[config.mk]
export PLATFORM = asap7
export DESIGN_NAME = axi_read_arbiter
export DESIGN_NICKNAME = d
export VERILOG_FILES = /design/src/rtl/axi_arb_pkg.sv /design/src/rtl/rr_arbiter.sv /design/src/rtl/axi_read_arbiter.sv
export SDC_FILE = /design/constraint.sdc
export NUM_CORES = 1
export LEC_CHECK = 0
export BUFFER_PORTS_ARGS = -buffer_cell BUFx2_ASAP7_75t_R
export CAP_MARGIN = 20
export CORE_AREA = 1 1 40.6 40.8
export CORNER = TC
export CTS_CLUSTER_DIAMETER = 30
export DETAILED_ROUTE_END_ITERATION = 16
export DIE_AREA = 0 0 41.6 41.8
export GPL_TIMING_DRIVEN = 1
export RECOVER_POWER = 100
export SLEW_MARGIN = 20
export SYNTH_ARGS = -nofsm -noshare
export SYNTH_HDL_FRONTEND = slang
export SYNTH_SLANG_ARGS = --single-unit
[constraint.sdc]
# times in ps, capacitances in fF
create_clock -name ap_clk -period 350 [get_ports ap_clk]
set_input_delay 87.5 -clock ap_clk [delete_from_list [all_inputs] [get_ports ap_clk]]
set_output_delay 87.5 -clock ap_clk [all_outputs]
set_load 1 [all_outputs]
[src/rtl/axi_arb_pkg.sv]
// ---------------------------------------------------------------------------
// axi_arb_pkg
// Shared definitions for the AXI read arbiter: AR state encoding and the
// fixed AXI field widths used when flattening per-port request buses.
// ---------------------------------------------------------------------------
package axi_arb_pkg;

    localparam int LEN_W   = 8;
    localparam int SIZE_W  = 3;
    localparam int BURST_W = 2;
    localparam int RESP_W  = 2;

    // IDLE chooses a requester; GRANT holds its request on the downstream AR
    // channel until it is accepted.
    typedef enum logic {
        ST_IDLE  = 1'b0,
        ST_GRANT = 1'b1
    } ar_state_e;

endpackage

[src/rtl/rr_arbiter.sv]
// ---------------------------------------------------------------------------
// rr_arbiter
// Combinational round-robin picker: returns the first requesting port found
// when scanning upward from ptr, wrapping past the top port.
//
// Ports:
//   req          in   NUM_PORTS  request vector
//   ptr          in   SEL_W      port with highest priority this round
//   grant_onehot out  NUM_PORTS  one-hot form of the pick (0 when no request)
//   grant_idx    out  SEL_W      index of the pick (0 when no request)
//   grant_valid  out  1          at least one request present
// ---------------------------------------------------------------------------
module rr_arbiter #(
    parameter int  NUM_PORTS = 2,
    localparam int SEL_W     = $clog2(NUM_PORTS)
) (
    input  logic [NUM_PORTS-1:0] req,
    input  logic [SEL_W-1:0]     ptr,
    output logic [NUM_PORTS-1:0] grant_onehot,
    output logic [SEL_W-1:0]     grant_idx,
    output logic                 grant_valid
);

    logic [SEL_W-1:0] cand;

    // NOTE: every variable gets a default before any conditional assignment,
    // otherwise the tool infers a latch to hold the old value.
    always_comb begin
        grant_onehot = '0;
        grant_idx    = '0;
        grant_valid  = 1'b0;
        cand         = '0;
        // Scan from the farthest offset down to the nearest so the port
        // closest to ptr is the last (and therefore winning) assignment.
        // NUM_PORTS is a power of two, so SEL_W-bit addition wraps for free.
        for (int i = NUM_PORTS - 1; i >= 0; i--) begin
            cand = ptr + SEL_W'(i);
            if (req[cand]) begin
                grant_onehot       = '0;
                grant_onehot[cand] = 1'b1;
                grant_idx          = cand;
                grant_valid        = 1'b1;
            end
        end
    end

endmodule

[src/rtl/axi_read_arbiter.sv]
// ---------------------------------------------------------------------------
// axi_read_arbiter
// Merges NUM_PORTS upstream AXI read-address channels onto one downstream
// master using round-robin selection, tags the downstream ID with the port
// index in its top SEL_W bits, and routes read data back by that tag.
// Each port may have at most MAX_OUTSTANDING bursts in flight.
//
// Ports:
//   ap_clk, ap_rst_n                 clock, async active-low reset
//   in_AR*    (VALID/READY per port, payload flattened NUM_PORTS x field)
//   in_R*     (VALID per port, READY per port, payload broadcast)
//   out_AR*   downstream read-address channel
//   out_R*    downstream read-data channel
//   err_underflow  sticky: RLAST returned to a port with nothing in flight
// ---------------------------------------------------------------------------
module axi_read_arbiter
    import axi_arb_pkg::*;
#(
    parameter int  NUM_PORTS          = 2,
    parameter int  C_M_AXI_ID_WIDTH   = 8,
    parameter int  C_M_AXI_ADDR_WIDTH = 32,
    parameter int  C_M_AXI_DATA_WIDTH = 512,
    parameter int  MAX_OUTSTANDING    = 16,
    localparam int SEL_W              = $clog2(NUM_PORTS),
    localparam int UID_W              = C_M_AXI_ID_WIDTH - SEL_W
) (
    input  logic                                   ap_clk,
    input  logic                                   ap_rst_n,
    // upstream AR
    input  logic [NUM_PORTS-1:0]                   in_ARVALID,
    output logic [NUM_PORTS-1:0]                   in_ARREADY,
    input  logic [NUM_PORTS*C_M_AXI_ADDR_WIDTH-1:0] in_ARADDR,
    input  logic [NUM_PORTS*UID_W-1:0]             in_ARID,
    input  logic [NUM_PORTS*LEN_W-1:0]             in_ARLEN,
    input  logic [NUM_PORTS*SIZE_W-1:0]            in_ARSIZE,
    input  logic [NUM_PORTS*BURST_W-1:0]           in_ARBURST,
    // upstream R
    output logic [NUM_PORTS-1:0]                   in_RVALID,
    input  logic [NUM_PORTS-1:0]                   in_RREADY,
    output logic [C_M_AXI_DATA_WIDTH-1:0]          in_RDATA,
    output logic                                   in_RLAST,
    output logic [UID_W-1:0]                       in_RID,
    output logic [RESP_W-1:0]                      in_RRESP,
    // downstream AR
    output logic                                   out_ARVALID,
    input  logic                                   out_ARREADY,
    output logic [C_M_AXI_ADDR_WIDTH-1:0]          out_ARADDR,
    output logic [C_M_AXI_ID_WIDTH-1:0]            out_ARID,
    output logic [LEN_W-1:0]                       out_ARLEN,
    output logic [SIZE_W-1:0]                      out_ARSIZE,
    output logic [BURST_W-1:0]                     out_ARBURST,
    // downstream R
    input  logic                                   out_RVALID,
    output logic                                   out_RREADY,
    input  logic [C_M_AXI_DATA_WIDTH-1:0]          out_RDATA,
    input  logic                                   out_RLAST,
    input  logic [C_M_AXI_ID_WIDTH-1:0]            out_RID,
    input  logic [RESP_W-1:0]                      out_RRESP,
    // status
    output logic                                   err_underflow
);

    localparam int CNT_W = $clog2(MAX_OUTSTANDING + 1);

    ar_state_e              state, state_nxt;
    logic [SEL_W-1:0]       rr_ptr, rr_ptr_nxt;
    logic [SEL_W-1:0]       grant, grant_nxt;
    logic [NUM_PORTS-1:0]   grant_oh, grant_oh_nxt;
    logic [CNT_W-1:0]       outstanding [NUM_PORTS];

    logic [NUM_PORTS-1:0]   eligible;
    logic [NUM_PORTS-1:0]   pick_oh;
    logic [SEL_W-1:0]       pick_idx;
    logic                   pick_valid;

    logic                   ar_fire;
    logic                   r_last_fire;
    logic [SEL_W-1:0]       r_sel;
    logic [NUM_PORTS-1:0]   cnt_inc, cnt_dec;

    // ------------------------------------------------------------------ AR --
    // A port at its in-flight limit is invisible to the arbiter, which is
    // what keeps the counters from ever passing MAX_OUTSTANDING.
    always_comb begin
        for (int p = 0; p < NUM_PORTS; p++) begin
            eligible[p] = in_ARVALID[p] && (outstanding[p] < CNT_W'(MAX_OUTSTANDING));
        end
    end

    rr_arbiter #(.NUM_PORTS(NUM_PORTS)) u_rr (
        .req          (eligible),
        .ptr          (rr_ptr),
        .grant_onehot (pick_oh),
        .grant_idx    (pick_idx),
        .grant_valid  (pick_valid)
    );

    assign ar_fire = (state == ST_GRANT) && out_ARREADY;

    always_comb begin
        state_nxt    = state;
        rr_ptr_nxt   = rr_ptr;
        grant_nxt    = grant;
        grant_oh_nxt = grant_oh;
        case (state)
            ST_IDLE: begin
                if (pick_valid) begin
                    grant_nxt    = pick_idx;
                    grant_oh_nxt = pick_oh;
                    state_nxt    = ST_GRANT;
                end
            end
            ST_GRANT: begin
                if (out_ARREADY) begin
                    rr_ptr_nxt = grant + 1'b1;
                    state_nxt  = ST_IDLE;
                end
            end
            default: state_nxt = ST_IDLE;
        endcase
    end

    // NOTE: clocked state uses non-blocking assignments so every register
    // samples pre-edge values regardless of statement order.
    always_ff @(posedge ap_clk or negedge ap_rst_n) begin
        if (!ap_rst_n) begin
            state    <= ST_IDLE;
            rr_ptr   <= '0;
            grant    <= '0;
            grant_oh <= NUM_PORTS'(1);
        end else begin
            state    <= state_nxt;
            rr_ptr   <= rr_ptr_nxt;
            grant    <= grant_nxt;
            grant_oh <= grant_oh_nxt;
        end
    end

    // State is reset asynchronously, so VALID/READY drop the moment reset
    // asserts without needing a separate gate.
    assign out_ARVALID = (state == ST_GRANT);
    assign in_ARREADY  = ar_fire ? grant_oh : '0;
    assign out_ARADDR  = in_ARADDR[grant*C_M_AXI_ADDR_WIDTH +: C_M_AXI_ADDR_WIDTH];
    assign out_ARID    = {grant, in_ARID[grant*UID_W +: UID_W]};
    assign out_ARLEN   = in_ARLEN[grant*LEN_W +: LEN_W];
    assign out_ARSIZE  = in_ARSIZE[grant*SIZE_W +: SIZE_W];
    assign out_ARBURST = in_ARBURST[grant*BURST_W +: BURST_W];

    // ------------------------------------------------------------------- R --
    assign r_sel       = out_RID[C_M_AXI_ID_WIDTH-1 -: SEL_W];
    assign out_RREADY  = in_RREADY[r_sel];
    assign in_RDATA    = out_RDATA;
    assign in_RLAST    = out_RLAST;
    assign in_RRESP    = out_RRESP;
    assign in_RID      = out_RID[UID_W-1:0];
    assign r_last_fire = out_RVALID && out_RREADY && out_RLAST;

    always_comb begin
        in_RVALID = '0;
        if (out_RVALID) in_RVALID[r_sel] = 1'b1;
    end

    // ------------------------------------------------- in-flight counters --
    always_comb begin
        for (int p = 0; p < NUM_PORTS; p++) begin
            cnt_inc[p] = ar_fire && grant_oh[p];
            cnt_dec[p] = r_last_fire && (r_sel == SEL_W'(p));
        end
    end

    // NOTE: the counter array is a handful of flops, not a RAM, so each entry
    // is cleared explicitly in the reset branch.
    always_ff @(posedge ap_clk or negedge ap_rst_n) begin
        if (!ap_rst_n) begin
            for (int p = 0; p < NUM_PORTS; p++) outstanding[p] <= '0;
            err_underflow <= 1'b0;
        end else begin
            for (int p = 0; p < NUM_PORTS; p++) begin
                if (cnt_inc[p] && !cnt_dec[p]) begin
                    outstanding[p] <= outstanding[p] + CNT_W'(1);
                end else if (cnt_dec[p] && !cnt_inc[p]) begin
                    // A burst end with nothing in flight is a protocol error;
                    // flag it and keep the counter pinned at zero.
                    if (outstanding[p] == '0) err_underflow <= 1'b1;
                    else                      outstanding[p] <= outstanding[p] - CNT_W'(1);
                end
            end
        end
    end

endmodule

[asap7_excerpts/config.mk]
# From asap7/config.mk (excerpt)
# A value set with ?= is a default, which the design's own settings replace.
export DONT_USE_CELLS          = *x1p*_ASAP7* *xp*_ASAP7*
export DONT_USE_CELLS          += SDF* ICG*
export MIN_ROUTING_LAYER       ?= M2
export MIN_CLK_ROUTING_LAYER   ?= M4
export MAX_ROUTING_LAYER       ?= M7
[asap7_excerpts/tech.lef]
# From asap7/lef/asap7_tech_1x_201209.lef (excerpt)
LAYER M2
  TYPE ROUTING ;
  DIRECTION HORIZONTAL ;
  WIDTH 0.018 ;
  PITCH 0.045 0.036 ;
END M2
LAYER M3
  TYPE ROUTING ;
  DIRECTION VERTICAL ;
  PITCH 0.036 ;
  WIDTH 0.018 ;
END M3
LAYER M4
  TYPE ROUTING ;
  DIRECTION HORIZONTAL ;
  PITCH 0.048 ;
  WIDTH 0.024 ;
END M4
LAYER M5
  TYPE ROUTING ;
  DIRECTION VERTICAL ;
  PITCH 0.048 ;
  WIDTH 0.024 ;
END M5
LAYER M6
  TYPE ROUTING ;
  DIRECTION HORIZONTAL ;
  PITCH 0.064 ;
  WIDTH 0.032 ;
END M6
LAYER M7
  TYPE ROUTING ;
  DIRECTION VERTICAL ;
  PITCH 0.064 ;
  WIDTH 0.032 ;
  TYPE ROUTING ;
  DIRECTION VERTICAL ;
END M7
# From asap7/lef/asap7sc7p5t_28_R_1x_220121a.lef (excerpt)
SITE asap7sc7p5t
  CLASS CORE ;
  SIZE 0.054 BY 0.270 ;
END asap7sc7p5t
[asap7_excerpts/setRC.tcl]
# From asap7/setRC.tcl (excerpt)
# kohm/um and fF/um, for estimates until the routed wires are extracted.
set_layer_rc -layer M2 -resistance 4.62311E-02 -capacitance 1.84542E-01
set_layer_rc -layer M3 -resistance 3.63251E-02 -capacitance 1.53955E-01
set_layer_rc -layer M4 -resistance 2.03083E-02 -capacitance 1.89434E-01
set_layer_rc -layer M5 -resistance 1.93005E-02 -capacitance 1.71593E-01
set_layer_rc -layer M6 -resistance 1.18619E-02 -capacitance 1.76146E-01
set_layer_rc -layer M7 -resistance 1.25311E-02 -capacitance 1.47030E-01
set_wire_rc -signal -resistance 3.23151E-02 -capacitance 1.73323E-01
set_wire_rc -clock -resistance 5.13971E-02 -capacitance 1.44549E-01
[asap7_excerpts/cells.lib]
/* An excerpt, not the whole library; the values are those that the flow read. It holds, for a
   selection of cell families, the type with the most instances after synthesis of the first run.
   Some cells of the worst setup path after layout of the first run are included. Some of that
   path's arcs have their delay table, with only the index points near the path's slews and loads.
   Units and nominal conditions, the same in each file, are given once. Everything else is left out.
   */
/* asap7/lib/NLDM/asap7sc7p5t_AO_RVT_TT_nldm_211120.lib.gz */
library (asap7sc7p5t_AO_RVT_TT_nldm_211120) {
  delay_model : table_lookup;
  capacitive_load_unit (1,ff);
  leakage_power_unit : "1pW";
  time_unit : "1ps";
  voltage_unit : "1V";
  input_threshold_pct_fall : 50;
  input_threshold_pct_rise : 50;
  nom_temperature : 25;
  nom_voltage : 0.7;
  output_threshold_pct_fall : 50;
  output_threshold_pct_rise : 50;
  slew_lower_threshold_pct_fall : 10;
  slew_lower_threshold_pct_rise : 10;
  slew_upper_threshold_pct_fall : 90;
  slew_upper_threshold_pct_rise : 90;
  operating_conditions (PVT_0P7V_25C) {
    process : 1;
    temperature : 25;
    voltage : 0.7;
  }
  cell (AO21x1_ASAP7_75t_R) {
    area : 0.08748;
    leakage_power () {
      value : 121.333;
    }
    pin (Y) {
      direction : output;
      function : "(A1 * A2) + (B)";
    }
    pin (A1) {
      direction : input;
      capacitance : 0.556025;
    }
    pin (A2) {
      direction : input;
      capacitance : 0.57002;
    }
    pin (B) {
      direction : input;
      capacitance : 0.570737;
    }
  }
}
/* asap7/lib/NLDM/asap7sc7p5t_INVBUF_RVT_TT_nldm_220122.lib.gz */
library (asap7sc7p5t_INVBUF_RVT_TT_nldm_211120) {
  lu_table_template (delay_template_7x7_x1) {
    variable_1 : input_net_transition;
    variable_2 : total_output_net_capacitance;
  }
  cell (BUFx2_ASAP7_75t_R) {
    area : 0.0729;
    leakage_power () {
      value : 136.426;
    }
    pin (Y) {
      direction : output;
      function : "A";
    }
    pin (A) {
      direction : input;
      capacitance : 0.534279;
    }
  }
  cell (BUFx6f_ASAP7_75t_R) {
    area : 0.1458;
    pin (Y) {
      direction : output;
      function : "A";
      timing () {
        related_pin : "A";
        timing_sense : positive_unate;
        timing_type : combinational;
        cell_fall (delay_template_7x7_x1) {
          index_1 ("20, 40");
          index_2 ("5.76, 11.52, 23.04, 46.08");
          values ( \
            "23.4789, 27.2467, 33.9522, 46.7578", \
            "29.6023, 33.501, 40.2615, 53.0502" \
          );
        }
      }
    }
    pin (A) {
      direction : input;
      capacitance : 1.20287;
    }
  }
  cell (INVx1_ASAP7_75t_R) {
    area : 0.04374;
    leakage_power () {
      value : 51.1588;
    }
    pin (Y) {
      direction : output;
      function : "!A";
    }
    pin (A) {
      direction : input;
      capacitance : 0.619928;
    }
  }
  cell (INVx3_ASAP7_75t_R) {
    area : 0.0729;
    pin (Y) {
      direction : output;
      function : "!A";
      timing () {
        related_pin : "A";
        timing_sense : negative_unate;
        timing_type : combinational;
        cell_rise (delay_template_7x7_x1) {
          index_1 ("20, 40");
          index_2 ("5.76, 11.52, 23.04");
          values ( \
            "17.0909, 24.6852, 39.9343", \
            "23.2044, 32.3012, 47.6313" \
          );
        }
      }
    }
    pin (A) {
      direction : input;
      capacitance : 1.76686;
    }
  }
}
/* asap7/lib/NLDM/asap7sc7p5t_SEQ_RVT_TT_nldm_220123.lib */
library (asap7sc7p5t_SEQ_RVT_TT_nldm_220123) {
  lu_table_template (delay_template_7x7) {
    variable_1 : input_net_transition;
    variable_2 : total_output_net_capacitance;
  }
  cell (DFFASRHQNx1_ASAP7_75t_R) {
    area : 0.37908;
    pin (QN) {
      direction : output;
      function : "IQN";
      timing () {
        related_pin : "CLK";
        timing_sense : non_unate;
        timing_type : rising_edge;
        cell_fall (delay_template_7x7) {
          index_1 ("10, 20");
          index_2 ("0.72, 1.44, 2.88");
          values ( \
            "54.0278, 59.8579, 68.9454", \
            "57.3852, 63.2169, 72.3062" \
          );
        }
      }
    }
    pin (CLK) {
      direction : input;
      capacitance : 0.462899;
    }
    pin (D) {
      direction : input;
      capacitance : 0.561679;
    }
    pin (RESETN) {
      direction : input;
      capacitance : 0.73979;
    }
    pin (SETN) {
      direction : input;
      capacitance : 1.07945;
    }
    ff (IQN,IQNN) {
      clear : "!SETN";
      clocked_on : "CLK";
      next_state : "!D";
      preset : "!RESETN";
    }
  }
}
/* asap7/lib/NLDM/asap7sc7p5t_SIMPLE_RVT_TT_nldm_211120.lib.gz */
library (asap7sc7p5t_SIMPLE_RVT_TT_nldm_211120) {
  lu_table_template (delay_template_7x7_x1) {
    variable_1 : input_net_transition;
    variable_2 : total_output_net_capacitance;
  }
  cell (AND2x2_ASAP7_75t_R) {
    area : 0.08748;
    leakage_power () {
      value : 149.786;
    }
    pin (Y) {
      direction : output;
      function : "(A * B)";
    }
    pin (A) {
      direction : input;
      capacitance : 0.483326;
    }
    pin (B) {
      direction : input;
      capacitance : 0.526322;
    }
  }
  cell (AND3x2_ASAP7_75t_R) {
    area : 0.10206;
    pin (Y) {
      direction : output;
      function : "(A * B * C)";
      timing () {
        related_pin : "A";
        timing_sense : positive_unate;
        timing_type : combinational;
        cell_rise (delay_template_7x7_x1) {
          index_1 ("20, 40");
          index_2 ("2.88, 5.76, 11.52");
          values ( \
            "35.2807, 42.2934, 54.6271", \
            "40.9843, 48.0089, 60.3513" \
          );
        }
      }
    }
    pin (A) {
      direction : input;
      capacitance : 0.590458;
    }
    pin (B) {
      direction : input;
      capacitance : 0.550805;
    }
    pin (C) {
      direction : input;
      capacitance : 0.584114;
    }
  }
}
; ---- After elaboration in Yosys (flattened, before gate mapping)
; Cells that the tools add are included.
[word_totals]
regBits = 16
output_inout_bits = 582
[op_classes]
add_sub_neg = 6
multipliers = 2
magnitude_cmp = 8
n_eq_ne = 2
shifts = 5
mux = 35
n_bitwise = 2
n_reduce_logical = 28
[ops]
columns = operator, count
row1 = 64-bit by 7-bit indexed part select with 32-bit output, 1
row2 = 5-bit 2-to-1 mux, 6
row3 = 1-bit 2-to-1 mux, 21
row4 = 1-bit logical AND, 16
row5 = 16-bit by 5-bit indexed part select with 8-bit output, 1
row6 = 14-bit by 5-bit indexed part select with 7-bit output, 1
row7 = "5-bit by 1-bit adder with 5-bit output, second input constant", 2
row8 = 5-bit logical NOT, 2
row9 = "5-bit less-than comparator, second input constant", 2
row10 = "5-bit by 1-bit subtractor with 5-bit output, second input constant", 2
row11 = 2-bit 2-to-1 mux, 4
row12 = 2-bit AND reduction, 4
row13 = "1-bit by 2-bit less-than comparator with 1-bit output, second input constant", 3
row14 = 6-bit by 4-bit indexed part select with 3-bit output, 1
row15 = 1-bit logical NOT, 4
row16 = "1-bit by 3-bit multiplier with 4-bit output, second input constant", 1
row17 = "2-bit != test, second input constant", 2
row18 = 2-bit nonzero test, 2
row19 = 4-bit by 3-bit indexed part select with 2-bit output, 1
row20 = 1-bit demux with 1-bit select, 3
row21 = "1-bit >= comparator, second input constant", 3
row22 = "1-bit by 2-bit multiplier with 3-bit output, second input constant", 1
row23 = "1-bit adder, second input constant", 2
row24 = 1-bit inverter, 2
row25 = 1-bit case mux with 2 select lines, 1

; ---- Depth between registers and ports, before layout
; Gate-level depths: netlist of the first run.
[depth]
depth_word = 11
depth_mapped = 10
depth_no_buf = 10

; ---- Cells and area by module
; Synthesis of the first run repeated with hierarchy kept, for this count alone.
[unflattened]
cells_unflattened = 744
area_unflattened_um2 = 62.884
[by_module_without_submodules]
columns = module, n_inst, cells_each, area_each_um2, seq_area_each_um2
row1 = axi_read_arbiter, 1, 739, 62.417, 6.065
row2 = rr_arbiter, 1, 5, 0.467, 0.000

; ---- Worst setup path after synthesis of the first run
; OpenSTA, ideal clock, no wires.
[synth_timing]
path_kind = input to register
startpoint = input out_RID[7]
endpoint = register outstanding[8] (netlist bit)
setup_time_ps = 18.9
arrival_time_ps = 340.1
t_required_ps = 331.1
slack_ps = -9.1
cell_stages = 10
path_cell_list = INVx1 > AND4x2 > NOR2x2 > INVx3 > FAx1 > FAx1 > INVx1 > OR3x1 > OA21x2 > XOR2x2
[synth_between]
elab_chain_cells = 9
word_cells_on_any_way = 13
cone_classes = 1 x eq/ne / 3 x mux / 1 x bitwise / 8 x reduce/logical
[synth_lines]
columns = item, line_no
row1 = start: declaration, axi_read_arbiter.sv:57  ; input logic [C_M_AXI_ID_WIDTH-1:0] out_RID,
row2 = 1-bit 2-to-1 mux (implied by the code) (2 in series), axi_read_arbiter.sv:151  ; assign out_RREADY = in_RREADY[r_sel];
row3 = 1-bit logical AND (2 in series), axi_read_arbiter.sv:156  ; assign r_last_fire = out_RVALID && out_RREADY && out_RLAST;
row4 = 1-bit logical AND *, axi_read_arbiter.sv:167  ; cnt_dec[p] = r_last_fire && (r_sel == SEL_W'(p));
row5 = 1-bit logical NOT, axi_read_arbiter.sv:179  ; if (cnt_inc[p] && !cnt_dec[p]) begin
row6 = 1-bit logical AND, axi_read_arbiter.sv:179
row7 = 2-bit != test (no source line) or 2-bit nonzero test (tied branches), --
row8 = 2-bit AND reduction (no source line), --
row9 = end signal: indexed assignment, axi_read_arbiter.sv:180  ; outstanding[p] <= outstanding[p] + CNT_W'(1);
row10 = end signal: indexed assignment, axi_read_arbiter.sv:185  ; else outstanding[p] <= outstanding[p] - CNT_W'(1);
row11 = end: declaration, axi_read_arbiter.sv:69  ; logic [CNT_W-1:0] outstanding [NUM_PORTS];
; Mark *: on every way between the ends. The rest lies on a longest branch, timed or not. The select of a mux whose other input is x is not followed.
; A chain may end at the register's enable or synchronous reset.

; ---- Cells and area after synthesis of the first run, for the excerpt's cell types
[synth_cells_by_type]
columns = cell_type, count, area_um2
row1 = BUFx2, 533, 38.856
row2 = AO21x1, 56, 4.899
row3 = AND2x2, 55, 4.811
row4 = INVx1, 16, 0.700
row5 = DFFASRHQNx1, 15, 5.686
row6 = BUFx6f, 2, 0.292
row7 = INVx3, 2, 0.146
row8 = other types (24), 56, 6.299
row9 = all cells, 735, 61.688

; ---- Cell delays on the worst setup path of the routed design of the first run
; Loads are pin plus wire capacitance. Wire resistance can move a delay away from a plain table lookup.
[layout_path_start]
path_kind = register to output
launch_clk_at_ps = 42.8
[layout_path_arcs]
columns = cell_type, arc, edge_in_out, wire_delay_in_ps, input_slew_ps, load_cap_fF, arc_delay_ps
row1 = DFFASRHQNx1, CLK->QN, rise->fall, 0.0, 12.8, 1.22, 59.0
row2 = BUFx6f, A->Y, fall->fall, 0.0, 25.5, 13.53, 26.7
row3 = INVx3, A->Y, fall->rise, 6.1, 29.7, 7.89, 22.5
row4 = BUFx4f, A->Y, rise->rise, 0.3, 31.0, 13.70, 32.3
row5 = AND3x2, A->Y, rise->rise, 2.8, 38.9, 3.26, 41.5
row6 = BUFx2, A->Y, rise->rise, 0.3, 23.1, 1.22, 22.5
[layout_capture]
arrival_time_ps = 256.9
t_required_ps = 262.5
slack_ps = 5.6

==> key figures, run 1 <==
Worst setup path
  – Worst setup EP type: primary output
  – Crit-path max FO: 13
  – WP data required: 263 ps
  – FF-to-FF path depth: 9
  – CP arrival: about 260 ps
  – RR Startpoint: grant_oh[0]
  – Critical R2R Capture: outstanding[9]
  – R2R Setup Slk: 33 ps
  – CP Launch Type: register
  – WS Path Type: reg -> out

Yosys
  – Post-synth top cells: 533 x BUFx2, 56 x AO21x1, 55 x AND2x2
  – Ys flop type: DFFASRHQNx1
  – Cells after synthesis: ~740
  – Yosys Warn Count: 1
  – Sequential fraction of the synthesis area: 0.0922
  – Ys async rst share: 1.00
  – Mapped Avg Cell Area: 0.0839 sq um
  – Mapped Area: 61.7 sq um
  – Synth top area cells: BUFx2 63%, DFFASRHQNx1 9.2%, AO21x1 7.9%
  – Top-count cell post-synth: BUFx2
  – Register bit count reported by yosys: 15
  – Largest area contributor in the netlist: BUFx2
  – Synth cell types: 31
  – Post-synth top area share: 0.630

Clock tree
  – Latest clock arrival within the worst-skew pair: 43 ps
  – Sink Count: 15
  – Clk buf depth: 2
  – H-tree depth: 1
  – Cts bufs inserted: 3
  – Clock root cell: BUFx8
  – Clk slew on worst S/H paths: 13 ps
  – CTS tree: done
  – Hold bufs inserted after CTS: 0

STA
  – Fmax: 2900 MHz
  – Measured slew at the worst slew-check pin: about 68 ps
  – Clk_skew: between 1 and 1.5 ps
  – Clock period minus worst slack: 344 ps
  – TNS Setup: 0 ps
  – Fin. Hold Viols: 0
  – Setup-failing EPs final: 0
  – Slew Viols, Final: 0
  – RSZ-0062 raised after global routing: yes
  – Tcrit/Tclk final: 0.984
  – Slew headroom: 0.786

Global routing
  – Largest net degree at the start of global routing: 25
  – Vias in the first global route: 3634
  – First-pass GRT wire length: 13600 um
  – GRT Util Overall: 0.0852
  – Total congestion overflow: 0

Hold path
  – Hold Crit Class: in -> async

Finish
  – NumNets Final: 1053
  – Final std cells w/o fill: 781
  – Ant. Diodes: 0
  – Area of the multi-input gates: 16.8 sq um
  – Fin util: 0.0326
  – Register area: ~5.7 sq um
  – # fillers: 5337
  – Share of cells above drive strength 1: 0.678
  – Area grow syn2layout: -17.2%

Drt
  – Via-to-Cell Ratio: 5.61
  – WL M2: 720 um
  – Pre-Repair DR Iteration Count: 4
  – DRC: 0
  – Iter 0 DRT Violations: 199
  – M4 WL post-DR: 5500 um
  – M3 wire len: about 850 um
  – Per-cell routed wire length: 16.8 um
  – Via count: 4380
  – Antenna Nets Post-Route: 0
  – DRT Wirelength: 13100 um

Pwr
  – Combinational fraction of design power: 0.766
  – Int Pwr: slightly below 400 uW
  – Sw Share: 0.429
  – Leak: 0.0364 uW
  – Pwr/cell area: around 13000 mW/mm^2
  – Clock share of power: 0.073
  – Peak VDD IR: 1980 uV
  – Switching Power: 289 uW
  – Sequential cell fraction of total power: 0.162

Floorplan
  – I/O pin count: roughly 1200
  – CORE AREA: between 0.0015 and 0.002 sq mm
  – Die area: 0.00174 sq mm
  – Initial core utilization: 0.0393
  – Die Y: 41.8 um
  – FP Rows: 147
  – Die Width: 41.6 um

Place
  – DP Cell Count: just under 800
  – # port buffers: ~170
  – DP HPWL: roughly 13000 um
  – Placer Congestion: 0.664

Outcome
  – Status: completed

Run
  – Number of max-cap violations: 0
-- per-layer routing --
layer / GRT usage / share of wire / vias to the layer above
M1: - / - / 1077
M2: 0.0253 / 0.055 / 1549
M3: 0.0208 / 0.065 / 761
M4: 0.200 / 0.42 / 855
M5: 0.222 / 0.43 / 104
M6: 0.0165 / 0.020 / 34
M7: 0.00469 / 0.0070 / -
-- what timing repair did --
item,4_1_cts,5_1_grt
gates cloned,0,1
gates resized for setup,15,43
pin swaps,0,13
setup endpoints to repair,12,27
setup buffers,0,1
-- registers in the layout, summed over array words and instances, names as in the netlist --
| signal | flops |
|---|---|
| grant_oh | 1 |
| out_ARVALID | 1 |
| grant | 1 |
| rr_ptr | 1 |
| outstanding | 10 |
| err_underflow | 1 |
-- per-stage QoR --
step | setup slack [ps] | hold slack, ps | cell area (sq um) | power [uW]
after floorplan | -5.75 | 59.4 | 62.4 | 491
after global placement | -16.4 | 62.8 | 48.5 | 595
after detailed placement | -19.3 | 64.7 | 48.5 | 598
after CTS | -0.303 | 50.3 | 49.4 | 658
after global routing | -11.2 | 49.7 | 51.1 | 725
final | 5.64 | 49.7 | 51.1 | 674
-- logic make-up (layout without fill, tap and decap cells) --
logic type	count (synthesis)	in the layout	synth area share
buffers and inverters	555	219	0.651
AND/OR/NAND/NOR	90	90	0.134
AO/OA/AOI/OAI	64	64	0.0934
flip-flops	15	15	0.0922
XOR/XNOR	6	6	0.0161
adder cells (fa/ha/maj)	4	4	0.0132
other	1	15	0.000709
-- critical path: stages (launching register included) --
cell         delay, ps
DFFASRHQNx1         59
BUFx6f              27
INVx3               22
BUFx4f              32
AND3x2              41
BUFx2               23
-- cells in the final DEF (no fill, tap or decap), drive strengths merged --
master and count:
AND2 55, AND3 11, AND4 3, AND5 2
AO21 56, AOI21 2, BUF 200, DFFASRHQN 15
FA 4, INV 19, NAND2 5, NAND3 1
NOR2 3, NOR3 1, OA21 5, OAI21 1
OR2 1, OR3 6, OR4 2, TIEHI 15
XNOR2 3, XOR2 3
-- power groups by stage --
stage	combinational [uW]	clock, uW	sequential [uW]
2_1_floorplan	382	0	109
3_3_place_gp	485	0	109
3_5_place_dp	488	0	110
4_1_cts	499	49.4	109
5_1_grt	563	50.9	111
6_report	516	48.8	109
-- worst max path at each step --
stage                                 to  slack [ps]       start  cells after the start
after floorplan           outstanding[8]          -6  out_RID[7]                     10
after global placement    outstanding[8]         -16  out_RID[7]                     11
after detailed placement  outstanding[8]         -19  out_RID[7]                     11
after CTS                 out_ARADDR[24]        -0.3       grant                      5
after global routing      out_ARADDR[21]         -11       grant                      5
final                      in_ARREADY[1]           6       grant                      5
-- area by class of cell --
cell class	count	share of cell area
flip-flops and latches	15	0.111
multi-input cells	164	0.328
well taps	368	0.210
inverters	19	0.0194
tie cells	15	0.0128
repair buffers	196	0.307
clock buffers	4	0.0117
No activity file was read; power rests on OpenSTA's default activity.
==> run 2, diff against run 1 <==
--- a/config.mk
+++ b/config.mk
@@ -14,6 +14,7 @@
 export DIE_AREA = 0 0 41.6 41.8
 export GPL_TIMING_DRIVEN = 1
 export RECOVER_POWER = 100
+export REMOVE_ABC_BUFFERS = 1
 export SLEW_MARGIN = 20
 export SYNTH_ARGS = -nofsm -noshare
 export SYNTH_HDL_FRONTEND = slang
==> key figures, run 2 (same netlist as run 1, synthesis figures left out) <==
Floorplan
  – Die Y: 41.8 um
  – CORE AREA: 0.00157 sq mm
  – Initial core utilization: 0.0393
  – Die area: 0.00174 sq mm
  – Die Width: approximately 42 um
  – FP Rows: 147
  – I/O pin count: 1217

Drt
  – DRC: 0
  – M4 WL post-DR: 9430 um
  – Per-cell routed wire length: 40.2 um
  – WL M2: 714 um
  – Antenna Nets Post-Route: 0
  – Via count: around 5600
  – Pre-Repair DR Iteration Count: 4
  – Via-to-Cell Ratio: around 7.1
  – M3 wire len: roughly 1100 um
  – DRT Wirelength: roughly 32000 um
  – Iter 0 DRT Violations: 441

Pwr
  – Sw Share: 0.395
  – Switching Power: 252 uW
  – Sequential cell fraction of total power: 0.173
  – Leak: about 0.036 uW
  – Final Power: 638 uW
  – Pwr/cell area: 12600 mW/mm^2
  – Clock share of power: 0.077
  – Int Pwr: 386 uW
  – Combinational fraction of design power: 0.751
  – Peak VDD IR: 2070 uV

Worst setup path
  – Critical path's top delay family: buffers and inverters
  – WS Path Type: reg -> out
  – Critical R2R Capture: outstanding[3]
  – CP Launch Type: register
  – R2R Setup Slk: 36 ps
  – CP arrival: 250 ps
  – WP data required: 263 ps
  – CP max stage cell: DFFASRHQNx1
  – FF-to-FF path depth: 8
  – Worst setup EP type: primary output
  – Crit path buf inv count: 3
  – Crit path largest cell delay: 64 ps
  – Crit-path max FO: 35
  – RR Startpoint: out_ARVALID
  – Crit-path cells: BUFx6f, BUFx12f, AND2x2, AO21x1, BUFx2

Finish
  – Most frequent cells in the layout: 171 x BUFx2, 54 x AND2x2, 53 x AO21x1
  – Largest Register: outstanding
  – Register area: 5.69 sq um
  – Final instance area: a little over 50 sq um
  – # fillers: between 5000 and 6000
  – Area grow syn2layout: -17.9%
  – Most common cell after layout, fill and taps aside: BUFx2
  – Largest register FFs: 10
  – Area of the multi-input gates: about 16 sq um
  – NumNets Final: 1058
  – Ant. Diodes: 0
  – Share of cells above drive strength 1: 0.672

Clock tree
  – Clk buf depth: 2
  – H-tree depth: 1
  – Clock root cell: BUFx8
  – Sink Count: 15
  – Latest clock arrival within the worst-skew pair: 43 ps
  – Cts bufs inserted: 3
  – CTS tree: done
  – Clk slew on worst S/H paths: 13 ps

Global routing
  – GRT Util Overall: 0.210
  – Largest net degree at the start of global routing: 36
  – First-pass GRT wire length: 32200 um
  – Vias in the first global route: ~3800
  – Total congestion overflow: 0

STA
  – Clock period minus worst slack: between 300 and 400 ps
  – Tcrit/Tclk final: 0.963
  – Measured slew at the worst slew-check pin: roughly 72 ps
  – Fmax: 2970 MHz
  – Clk_skew: 1.33 ps
  – Fin. Hold Viols: 0
  – Slew headroom: 0.776
  – RSZ-0062 raised after global routing: yes
  – Slew Viols, Final: 0
  – Setup-failing EPs final: 0

Place
  – # port buffers: 174
  – Placer Congestion: 0.850
  – DP HPWL: around 31000 um
  – Placed Area: between 40 and 50 sq um

Hold path
  – Hold Crit Class: in -> async

Outcome
  – Status: completed

Run
  – Number of max-cap violations: 0
[run 2: final cells by class]
type / instances / area share
inverter: 19 / 0.0187
multi-input combinational: 164 / 0.315
sequential: 15 / 0.112
tap: 368 / 0.212
tie: 15 / 0.0130
clock buffer: 4 / 0.0118
timing repair buffer: 201 / 0.318
[run 2: how the worst max path moves through the flow]
stage / startpoint / end / slack (ps) / cells after the start
finish: grant / out_ARADDR[31] / 13 / 5
global route: grant / out_ARADDR[23] / -1 / 5
CTS: grant / out_ARADDR[6] / -2 / 5
detailed placement: out_RID[7] / outstanding[8] / -14 / 11
global placement: out_RID[7] / outstanding[8] / -10 / 11
floorplan: grant / outstanding[3] / -82 / 5
[run 2: power by group through the flow]
stage	combinational [uW]	clock, uW	sequential (uW)
floorplan	234	0	125
global placement	440	0	111
detailed placement	442	0	111
CTS	450	49.5	110
global route	507	51.3	112
finish	479	48.9	110
[run 2: repair_timing]
item / CTS / global route
setup endpoints to repair: 52 / 41
gates cloned: 0 / 1
hold buffers: 0 / 0
gates resized for setup: 6 / 22
setup buffers: 1 / 4
[run 2: through the flow]
stage                     setup slack [ps]  hold slack (ps)  TNS [ps]    util  std cells
after floorplan                      -81.5             59.4     -2952       -        213
after global placement               -10.4             61.4     -10.4  0.0309        776
after detailed placement             -13.8             64.1     -13.8  0.0309        776
after CTS                            -1.70             51.6     -5.63  0.0314        781
after global routing                -0.980             50.6     -2.13  0.0323        786
final                                 13.0             50.1         0  0.0323        786
[run 2: routing by layer]
layer  global-route usage  part of all wire  vias up
M1                      -                 -     1086
M2                 0.0248             0.023     1584
M3                 0.0158             0.035      945
M4                  0.348              0.30      967
M5                  0.620              0.48      716
M6                  0.168             0.083      256
M7                  0.136             0.082        -
==> run 3, diff against run 2 <==
--- a/config.mk
+++ b/config.mk
@@ -13,6 +13,7 @@
 export DETAILED_ROUTE_END_ITERATION = 16
 export DIE_AREA = 0 0 41.6 41.8
 export GPL_TIMING_DRIVEN = 1
+export PLACE_DENSITY = 0.3
 export RECOVER_POWER = 100
 export REMOVE_ABC_BUFFERS = 1
 export SLEW_MARGIN = 20
==> key figures, run 3 (same netlist as run 1, synthesis figures left out) <==
Outcome
  – Status: completed

Drt
  – Antenna Nets Post-Route: 0
  – DRT Wirelength: roughly 32000 um
  – Via count: about 6000
  – Per-cell routed wire length: 41.3 um
  – M3 wire len: 1250 um
  – Iter 0 DRT Violations: 368
  – Pre-Repair DR Iteration Count: 4
  – DRC: 0
  – Via-to-Cell Ratio: roughly 7.5
  – M4 WL post-DR: 9340 um
  – WL M2: 663 um

Place
  – DP HPWL: around 32000 um
  – # port buffers: around 170
  – Placed Area: just under 50 sq um
  – Placer Congestion: 0.815

Clock tree
  – Clk buf depth: 2
  – Hold bufs inserted after CTS: 0
  – Clock root cell: BUFx8
  – Cts bufs inserted: 3
  – CTS tree: done
  – Clk slew on worst S/H paths: 15 ps
  – H-tree depth: 1
  – Sink Count: 15
  – Latest clock arrival within the worst-skew pair: approximately 46 ps

Finish
  – Most common cell after layout, fill and taps aside: BUFx2
  – Area grow syn2layout: -20.7%
  – Final instance area: 48.9 sq um
  – Share of cells above drive strength 1: 0.651
  – # fillers: 5415
  – NumNets Final: 1050
  – Largest register FFs: 10
  – Most frequent cells in the layout: 181 x BUFx2, 56 x AO21x1, 55 x AND2x2
  – Largest Register: outstanding
  – Ant. Diodes: 0

Pwr
  – Peak VDD IR: 2250 uV
  – Final Power: 612 uW
  – Leak: 0.0328 uW
  – Pwr/cell area: 12500 mW/mm^2

Worst setup path
  – CP arrival: about 250 ps
  – Worst setup EP type: primary output
  – WP data required: 263 ps
  – WS Path Type: reg -> out
  – FF-to-FF path depth: 9
  – CP Launch Type: register
  – Crit-path max FO: 13

Global routing
  – Total congestion overflow: 0
  – GRT Util Overall: 0.214
  – Vias in the first global route: 4064
  – First-pass GRT wire length: 32900 um
  – Largest net degree at the start of global routing: 32

Floorplan
  – Die Y: 41.8 um
  – CORE AREA: 0.00157 sq mm
  – Initial core utilization: 0.0393
  – FP Rows: 147
  – Die Width: 41.6 um
  – Die area: between 0.0015 and 0.002 sq mm
  – I/O pin count: 1217

STA
  – Fin. Hold Viols: 0
  – RSZ-0062 raised after global routing: no
  – TNS Setup: 0 ps
  – Clock period minus worst slack: 338 ps
  – Tcrit/Tclk final: 0.967
  – Measured slew at the worst slew-check pin: 80.8 ps
  – Slew headroom: 0.748
  – Slew Viols, Final: 0
  – Fmax: 2960 MHz
  – Clk_skew: 2.28 ps
  – Setup-failing EPs final: 0

Hold path
  – Hold Crit Class: in -> async

Run
  – Number of max-cap violations: 0
run 3: cell types whose count changed in the layout (fill, tap and decap cells not counted), moves of 3 or more:
| cell | delta |
|---|---|
| BUFx3 | -15 |
| AO21x1 | +3 |
| BUFx12f | -5 |
| AO21x2 | -3 |
| BUFx2 | +10 |
run 3: area by class of cell:
class / count / area (sq um) / area share
Sequential cell: 15 / 5.69 / 0.116
Tie cell: 15 / 0.656 / 0.0134
Tap cell: 368 / 10.7 / 0.219
Inverter: 19 / 0.904 / 0.0185
Timing Repair Buffer: 193 / 14.4 / 0.295
Multi-Input combinational cell: 164 / 15.8 / 0.323
Clock buffer: 4 / 0.729 / 0.0149
run 3: power breakdown:
part           switching, uW  internal [uW]
clock network           19.5           41.1
logic                    211            230
registers               25.2           84.3
total                    256            355
run 3: worst paths after layout:
| path | endpoint | from | slack (ps) |
|---|---|---|---|
| worst min-delay path | outstanding[4] | ap_rst_n | 51 |
| min in group ap_clk | outstanding[5] | outstanding[5] | 63 |
| worst min register to register | outstanding[5] | outstanding[5] | 63 |
| max in group asynchronous | grant_oh[0] | ap_rst_n | 258 |
| worst max-delay path | out_ARADDR[2] | grant | 12 |
| worst max register to register | outstanding[9] | out_ARVALID | 36 |
run 3: critical path, stage by stage (launching register included):
cell         delay, ps
DFFASRHQNx1         60
BUFx6f              25
BUFx3               27
AND2x2              26
AO21x1              33
BUFx2               29
run 3: metrics by stage:
| stage | util | setup WS [ps] | cells | hold slack (ps) |
|---|---|---|---|---|
| finish | 0.0312 | 11.7 | 778 | 50.6 |
| global route | 0.0312 | 0.509 | 778 | 52.3 |
| CTS | 0.0313 | 8.83 | 779 | 51.1 |
| detailed placement | 0.0307 | -28.9 | 773 | 62.8 |
| global placement | 0.0307 | -31.0 | 773 | 63.0 |
| floorplan | - | -81.5 | 213 | 59.4 |
run 3: metal layers:
layer | global-route usage | part of all wire
M7 | 0.135 | 0.080
M2 | 0.0225 | 0.021
M5 | 0.630 | 0.48
M3 | 0.0245 | 0.039
M4 | 0.346 | 0.29
M6 | 0.179 | 0.086
run 3: what timing repair did:
item | 4_1_cts | 5_1_grt
endpoints found under the setup margin | 39 | 3
hold endpoints to repair | 0 | 0
gates resized for setup | 1 | 0
setup buffers | 2 | 0
